--- src/rtl/riscv_v_elastic_pipe_pkg.sv ---
// Shared definitions for the elastic valid/ready pipeline.
//
// Contents:
//   RISCV_V_NUM_BYTES_DATA / RISCV_V_DATA_W : default payload width
//   pipe_slot_t                             : one slot (valid bit + payload) at the default width
//   occ_width()                             : width of the occupancy counter, never below 1 bit
package riscv_v_elastic_pipe_pkg;

  localparam int RISCV_V_NUM_BYTES_DATA = 4;
  localparam int RISCV_V_DATA_W         = RISCV_V_NUM_BYTES_DATA * 8;

  typedef struct packed {
    logic                      v;
    logic [RISCV_V_DATA_W-1:0] d;
  } pipe_slot_t;

  // Bits needed to count 0..ns valid slots; a zero-stage pipe still gets a 1-bit port.
  function automatic int occ_width(input int ns);
    return ($clog2(ns + 1) > 0) ? $clog2(ns + 1) : 1;
  endfunction

endpackage

--- src/rtl/riscv_v_elastic_pipe_if.sv ---
// Valid/ready handshake bundle carrying one payload word.
//
// Signals:
//   valid : producer holds a payload
//   ready : consumer accepts this cycle
//   data  : payload, DATA_W bits
// Modports:
//   master : producer side (drives valid/data, samples ready)
//   slave  : consumer side (samples valid/data, drives ready)
interface riscv_v_elastic_pipe_if
  import riscv_v_elastic_pipe_pkg::*;
#(
  parameter int DATA_W = RISCV_V_DATA_W
);

  logic              valid;
  logic              ready;
  logic [DATA_W-1:0] data;

  modport master (output valid, output data, input ready);
  modport slave  (input valid, input data, output ready);

endinterface

--- src/rtl/riscv_v_elastic_pipe_slot.sv ---
// One register slot of the elastic pipe: a valid bit and a payload register.
//
// Ports:
//   clk, rst          : clock, synchronous active-high reset
//   flush             : clear valid, reload RST_VAL into the payload
//   kill              : clear valid; an incoming payload is dropped
//   load              : slot takes src_valid/src_data this cycle (ready chain says it may)
//   src_valid/src_data: what the upstream neighbour offers
//   valid/data        : slot contents
module riscv_v_elastic_pipe_slot
  import riscv_v_elastic_pipe_pkg::*;
#(
  parameter int                DATA_W  = RISCV_V_DATA_W,
  parameter logic [DATA_W-1:0] RST_VAL = '0
) (
  input  logic              clk,
  input  logic              rst,
  input  logic              flush,
  input  logic              kill,
  input  logic              load,
  input  logic              src_valid,
  input  logic [DATA_W-1:0] src_data,
  output logic              valid,
  output logic [DATA_W-1:0] data
);

  // Priority rst > flush > kill > load. The payload register only moves on a
  // real incoming transfer, so a held or drained slot keeps its last word.
  always_ff @(posedge clk) begin
    if (rst || flush) begin
      valid <= 1'b0;
      data  <= RST_VAL;
    end else if (kill) begin
      valid <= 1'b0;
    end else if (load) begin
      valid <= src_valid;
      if (src_valid) begin
        data <= src_data;
      end
    end
  end

endmodule

--- src/rtl/riscv_v_elastic_pipe.sv ---
// Elastic valid/ready pipeline of NUM_STAGES slots with backpressure,
// bubble collapsing, global enable, flush and per-slot kill.
//
// Parameters: DATA_W (payload width), NUM_STAGES (0 = combinational
// pass-through), RST_VAL (payload value after reset/flush).
// Ports:
//   clk, rst   : clock, synchronous active-high reset
//   en         : global advance enable, 0 freezes every slot
//   flush      : kill every slot; no input accepted in that cycle
//   kill_mask  : bit i kills slot i (slot 0 is the input side)
//   in_if      : upstream handshake (slave)
//   out_if     : downstream handshake (master)
//   occupancy  : number of valid slots, only when RISCV_V_PIPE_OCC_EN is defined
module riscv_v_elastic_pipe
  import riscv_v_elastic_pipe_pkg::*;
#(
  parameter int                DATA_W     = RISCV_V_DATA_W,
  parameter int                NUM_STAGES = 2,
  parameter logic [DATA_W-1:0] RST_VAL    = '0
) (
  input  logic                                       clk,
  input  logic                                       rst,
  input  logic                                       en,
  input  logic                                       flush,
  input  logic [(NUM_STAGES > 0 ? NUM_STAGES : 1)-1:0] kill_mask,
  riscv_v_elastic_pipe_if.slave                      in_if,
  riscv_v_elastic_pipe_if.master                     out_if
`ifdef RISCV_V_PIPE_OCC_EN
  ,
  output logic [occ_width(NUM_STAGES)-1:0]           occupancy
`endif
);

  localparam int NS = NUM_STAGES;

  if (NS == 0) begin : g_pass
    // No storage: the handshake passes straight through, gated by en.
    logic unused_ns0;
    assign unused_ns0   = ^{clk, rst, flush, kill_mask};
    assign in_if.ready  = out_if.ready & en;
    assign out_if.valid = in_if.valid & en;
    assign out_if.data  = in_if.data;
`ifdef RISCV_V_PIPE_OCC_EN
    assign occupancy    = '0;
`endif
  end else begin : g_pipe
    logic [NS:0]       ready;
    logic [NS-1:0]     slot_valid;
    logic [DATA_W-1:0] slot_data [NS];
    logic [NS-1:0]     src_valid;
    logic [DATA_W-1:0] src_data  [NS];

    // Ready chain from the output back to the input: a slot can take a new
    // payload if it is empty or its own payload leaves this cycle. Empty
    // slots stay ready while downstream stalls, which collapses bubbles.
    always_comb begin
      ready     = '0;
      ready[NS] = out_if.ready & en;
      for (int i = NS - 1; i >= 0; i--) begin
        ready[i] = en & (~slot_valid[i] | ready[i+1]);
      end
    end

    // What each slot is offered. A killed slot's payload is dropped rather
    // than forwarded, so kill removes the occupant even when it is moving.
    always_comb begin
      src_valid[0] = in_if.valid;
      src_data[0]  = in_if.data;
      for (int i = 1; i < NS; i++) begin
        src_valid[i] = slot_valid[i-1] & ~kill_mask[i-1];
        src_data[i]  = slot_data[i-1];
      end
    end

    for (genvar i = 0; i < NS; i++) begin : g_slot
      riscv_v_elastic_pipe_slot #(
        .DATA_W  (DATA_W),
        .RST_VAL (RST_VAL)
      ) u_slot (
        .clk       (clk),
        .rst       (rst),
        .flush     (flush),
        .kill      (kill_mask[i]),
        .load      (ready[i]),
        .src_valid (src_valid[i]),
        .src_data  (src_data[i]),
        .valid     (slot_valid[i]),
        .data      (slot_data[i])
      );
    end

    // in_ready is masked by flush so nothing is accepted into a pipe that is
    // being cleared; a killed last slot is hidden from the consumer.
    assign in_if.ready  = ready[0] & ~flush;
    assign out_if.valid = slot_valid[NS-1] & ~kill_mask[NS-1];
    assign out_if.data  = slot_data[NS-1];

    // Producers must hold a stalled offer unchanged until it is taken.
    a_in_hold: assert property (@(posedge clk) disable iff (rst)
      (in_if.valid && !in_if.ready) |=> (in_if.valid && $stable(in_if.data)));

`ifdef RISCV_V_PIPE_OCC_EN
    localparam int OCC_W = occ_width(NS);
    logic [OCC_W-1:0] occ_q;
    logic [OCC_W-1:0] occ_drop;
    logic             in_fire;
    logic             out_fire;

    assign in_fire  = in_if.valid & in_if.ready;
    assign out_fire = out_if.valid & out_if.ready & en;

    // Payloads lost to kill: the current occupant of a killed slot, plus a
    // payload that was about to enter a killed slot.
    always_comb begin
      occ_drop = '0;
      for (int i = 0; i < NS; i++) begin
        occ_drop = occ_drop + OCC_W'(slot_valid[i] & kill_mask[i])
                            + OCC_W'(ready[i] & src_valid[i] & kill_mask[i]);
      end
    end

    // Running count of valid slots, kept arithmetically from the transfers.
    always_ff @(posedge clk) begin
      if (rst || flush) begin
        occ_q <= '0;
      end else begin
        occ_q <= occ_q + OCC_W'(in_fire) - OCC_W'(out_fire) - occ_drop;
      end
    end

    assign occupancy = occ_q;

    a_occ_match: assert property (@(posedge clk) disable iff (rst)
      occ_q == OCC_W'($countones(slot_valid)));
`endif
  end

endmodule

--- src/flat_wrapper.sv ---
// flat-port wrapper written by rule: the top's interface ports become plain ports
module riscv_v_elastic_pipe_flat import riscv_v_elastic_pipe_pkg::*;
#(
  parameter int                DATA_W     = RISCV_V_DATA_W,
  parameter int                NUM_STAGES = 2,
  parameter logic [DATA_W-1:0] RST_VAL    = '0
)
  (clk, rst, en, flush, kill_mask, in_if_valid, in_if_data, in_if_ready, out_if_valid, out_if_data, out_if_ready);
  riscv_v_elastic_pipe_if #(.DATA_W(DATA_W)) in_if_i ();
  riscv_v_elastic_pipe_if #(.DATA_W(DATA_W)) out_if_i ();
  input  logic clk;
  input  logic rst;
  input  logic en;
  input  logic flush;
  input  logic [(NUM_STAGES > 0 ? NUM_STAGES : 1)-1:0] kill_mask;
  input wire logic [$bits(in_if_i.valid)-1:0] in_if_valid;
  input wire logic [$bits(in_if_i.data)-1:0] in_if_data;
  output wire logic [$bits(in_if_i.ready)-1:0] in_if_ready;
  output wire logic [$bits(out_if_i.valid)-1:0] out_if_valid;
  output wire logic [$bits(out_if_i.data)-1:0] out_if_data;
  input wire logic [$bits(out_if_i.ready)-1:0] out_if_ready;
  assign in_if_i.valid = in_if_valid;
  assign in_if_i.data = in_if_data;
  assign in_if_ready = in_if_i.ready;
  assign out_if_valid = out_if_i.valid;
  assign out_if_data = out_if_i.data;
  assign out_if_i.ready = out_if_ready;
  riscv_v_elastic_pipe #(.DATA_W(DATA_W), .NUM_STAGES(NUM_STAGES), .RST_VAL(RST_VAL)) u_core (.clk(clk), .rst(rst), .en(en), .flush(flush), .kill_mask(kill_mask), .in_if(in_if_i), .out_if(out_if_i));
endmodule
--- config.mk ---
export PLATFORM = ihp-sg13g2
export DESIGN_NAME = riscv_v_elastic_pipe_flat
export DESIGN_NICKNAME = d
export VERILOG_FILES = /design/src/rtl/riscv_v_elastic_pipe_pkg.sv /design/src/rtl/riscv_v_elastic_pipe_if.sv /design/src/rtl/riscv_v_elastic_pipe_slot.sv /design/src/rtl/riscv_v_elastic_pipe.sv /design/src/flat_wrapper.sv
export SDC_FILE = /design/constraint.sdc
export NUM_CORES = 1
export LEC_CHECK = 0
export BUFFER_PORTS_ARGS = -buffer_cell sg13g2_buf_4
export CAP_MARGIN = 20
export CORE_MARGIN = 25
export CORE_UTILIZATION = 40
export CTS_CLUSTER_SIZE = 8
export DETAILED_ROUTE_END_ITERATION = 10
export PLACE_DENSITY = 0.63
export SETUP_SLACK_MARGIN = 0.2
export SLEW_MARGIN = 40
export SYNTH_ARGS = -nofsm -noshare
export SYNTH_HDL_FRONTEND = slang
export SYNTH_HIERARCHICAL = 1
export SYNTH_SLANG_ARGS = --single-unit
--- constraint.sdc ---
create_clock -name clk -period 1.35 [get_ports clk]
set_clock_uncertainty 0.1 [all_clocks]
set_input_delay 0.2025 -clock clk [delete_from_list [all_inputs] [get_ports clk]]
set_output_delay 0.2025 -clock clk [all_outputs]
set_load 0.01 [all_outputs]
==> reports/qor.yml <==
dp_cells: 458
numCtsBuffers: 17
hpwlAfterDp_um: 8073
rows: 30
rrSetupSlack_ns: 0.18
worstMarginPinSlew_ns: 0.1876
critPathTopFamily: "simple AND/OR/NAND/NOR gates"
ir_drop_uv: 9091
whs_endpoint: "u_core/g_pipe.g_slot[1].u_slot/valid$_SDFFE_PP0P_"
post-route-util: 0.6241
status: "finished, violations left"
path_buf_inv: 2
arrival_ns: 0.90
ys_seq_area_frac: 0.5801
slew-limit-headroom: 0.9252
min_path_type: "in -> reg"
holdWs_ns: 0.02099
endpoint_kind: "primary output"
grt_pass1_wl_um: 16860
r2r_start: "u_core/g_pipe.g_slot[0].u_slot/valid$_SDFFE_PP0P_"
die_area_sq_mm: 0.02824
setup_tns_ns: 0
core-area_sq_mm: 0.01334
hold_start: "kill_mask[0]"
max_stage_delay_ns: 0.20
cts_htree_levels: 4
cpMaxStageDelayCell: "dfrbpq_1"
drv_slew: 0
n_antenna_cell: 0
antenna_found_initial: 0
nWellTaps: 0
route.detailed.drc: 0
r2r_end: "u_core/g_pipe.g_slot[0].u_slot/data[4]$_SDFFE_PP0P_"
dieWidth_um: 168.0
track_usage: 0.05326
mappedNetlistArea_sq_mm: 0.005574
rsz0062_at_grt: "yes"
ys_types: 15
hold_viol: 0
grt_remaining_overflow: 0
hold_depth: 4
grt_pass1_vias: 2646
viasPerCell: 4.883
cts.clk_slew.worst_paths_ns: 0.03
period_share: 0.8928
finish.net_count: 566
syn_avg_cell_area_sq_um: 18.22
setup_viol: 0
grt_max_degree: 17
routed_wl_um: 10860
drt_pass1_iterations: 4
initial_core_util: 0.4180
pin_count: 74
leakagePower_uw: 0.3764
multi_input_area_sq_mm: 0.001807
start_kind: "flip-flop"
r2r_cells: 7
fill_cells: 688
p_total_uw: 4421
regArea_sq_mm: 0.003235
fin_cells: 538
fin_crit_ns: 1.205
die_h_um: 168.0
avgRoutedWirePerCell_um: 20.18
clock.fmax_mhz: 829.7
insertion_delay_ns: 0.33
cp.required_ns: 1.05
via_count: 2627
drv_fanout: 1
crit_type: "reg -> out"
cts-root-buf: "buf_4"
cts_max_path_buffers: 2
detailedRoute.firstIterationViolations: 179
antenna_left: 0
final_common_cell: "buf_4"
cp_max_fo: 3
ys_seq_elements: 66
final_cell_mix: "buf_4 (82), tiehi (66), dfrbpq_1 (65)"
p_per_area_mw_per_mm2: 531.2
drive_gt1_frac: 0.2268
io_buffer_count: 73
synthToLayoutAreaGrowth_pct: 49.32
ys_warn_count: 6
violations: "max-fanout violations"
cts_tree: "built"
syn_inst: 306
numClockSinks: 66
max_cap_violations: 0
path_cells: "nand3b_1 -> buf_1 -> and2_1 -> buf_4"
place_congestion: 0.4977
-- tightest hold or removal path, cell delays in order --
cell,delay (ns)
buf_4,0.07
nor2b_1,0.04
a21oi_1,0.07
nor4_1,0.03
-- through the flow --
| step | setup WS [ns] | area [sq um] |
|---|---|---|
| global route | 0.06435 | 8323 |
| finish | 0.1447 | 8323 |
| global placement | 0.1272 | 6931 |
| CTS | 0.1891 | 8040 |
| floorplan | 0.3624 | 6038 |
| detailed placement | 0.04668 | 6931 |
-- state kept, by name, indices dropped and copies added, names as in the netlist --
register	count
u_core/g_pipe.g_slot.u_slot/data	64
u_core/g_pipe.g_slot.u_slot/valid	2
-- cell families after synthesis --
family,Yosys count,share of synthesized area
and+or+nand+nor,144,0.2168
AOI/OAI and AO/OA,66,0.1074
DFF,66,0.5801
buffers and inverters,28,0.09310
other,2,0.002604
-- final cells by class --
class,count,share of cell area
multi-input cells,210,0.2171
clock buffers,17,0.04709
clock inverters,14,0.009156
tie cells,66,0.05755
flip-flops and latches,66,0.3887
repair buffers,165,0.2804
-- what timing repair did --
| action | 4_1_cts | 5_1_grt |
|---|---|---|
| setup buffers | 1 | 11 |
| gates resized for setup | 8 | 33 |
| setup endpoints to repair | 28 | 60 |
| hold buffers | 37 | 0 |
| pin swaps | 2 | 14 |
| endpoints found under the hold margin | 34 | 0 |
-- Yosys cell counts (all sizes together) --
master  instances  share of area
dfrbpq         66           0.58
nor2b           5         0.0081
tiehi           2         0.0026
buf            28          0.093
nor4            2         0.0039
nand3          64           0.10
o21ai          64           0.10
nand2          64          0.083
a21oi           2         0.0033
nor2            2         0.0039
nand3b          3         0.0068
nand2b          1         0.0016
and2            3         0.0049
-- per-layer routing --
layer / track usage / wire (um)
Metal2: 0.1414 / 6435
Metal3: 0.07874 / 4294
Metal5: 0 / 0
Metal4: 0 / 125
-- how the worst max path moves through the flow --
| stage | from | depth (start not counted) | endpoint |
|---|---|---|---|
| 3_3_place_gp | out_if_ready | 8 | u_core/g_pipe.g_slot[0].u_slot/data[25]$_SDFFE_PP0P_ |
| 3_5_place_dp | out_if_ready | 8 | u_core/g_pipe.g_slot[0].u_slot/data[25]$_SDFFE_PP0P_ |
| 6_report | u_core/g_pipe.g_slot[0].u_slot/valid$_SDFFE_PP0P_ | 4 | in_if_ready |
| 2_1_floorplan | out_if_ready | 6 | u_core/g_pipe.g_slot[0].u_slot/data[0]$_SDFFE_PP0P_ |
| 5_1_grt | u_core/g_pipe.g_slot[0].u_slot/valid$_SDFFE_PP0P_ | 4 | in_if_ready |
| 4_1_cts | u_core/g_pipe.g_slot[1].u_slot/valid$_SDFFE_PP0P_ | 3 | in_if_ready |
-- power breakdown --
part / switching, uW / internal, uW
Sequential: 4.43 / 2660
Combinational: 112 / 168
Clock: 553 / 922
Total: 669 / 3750
No activity file was read; power rests on OpenSTA's default activity.
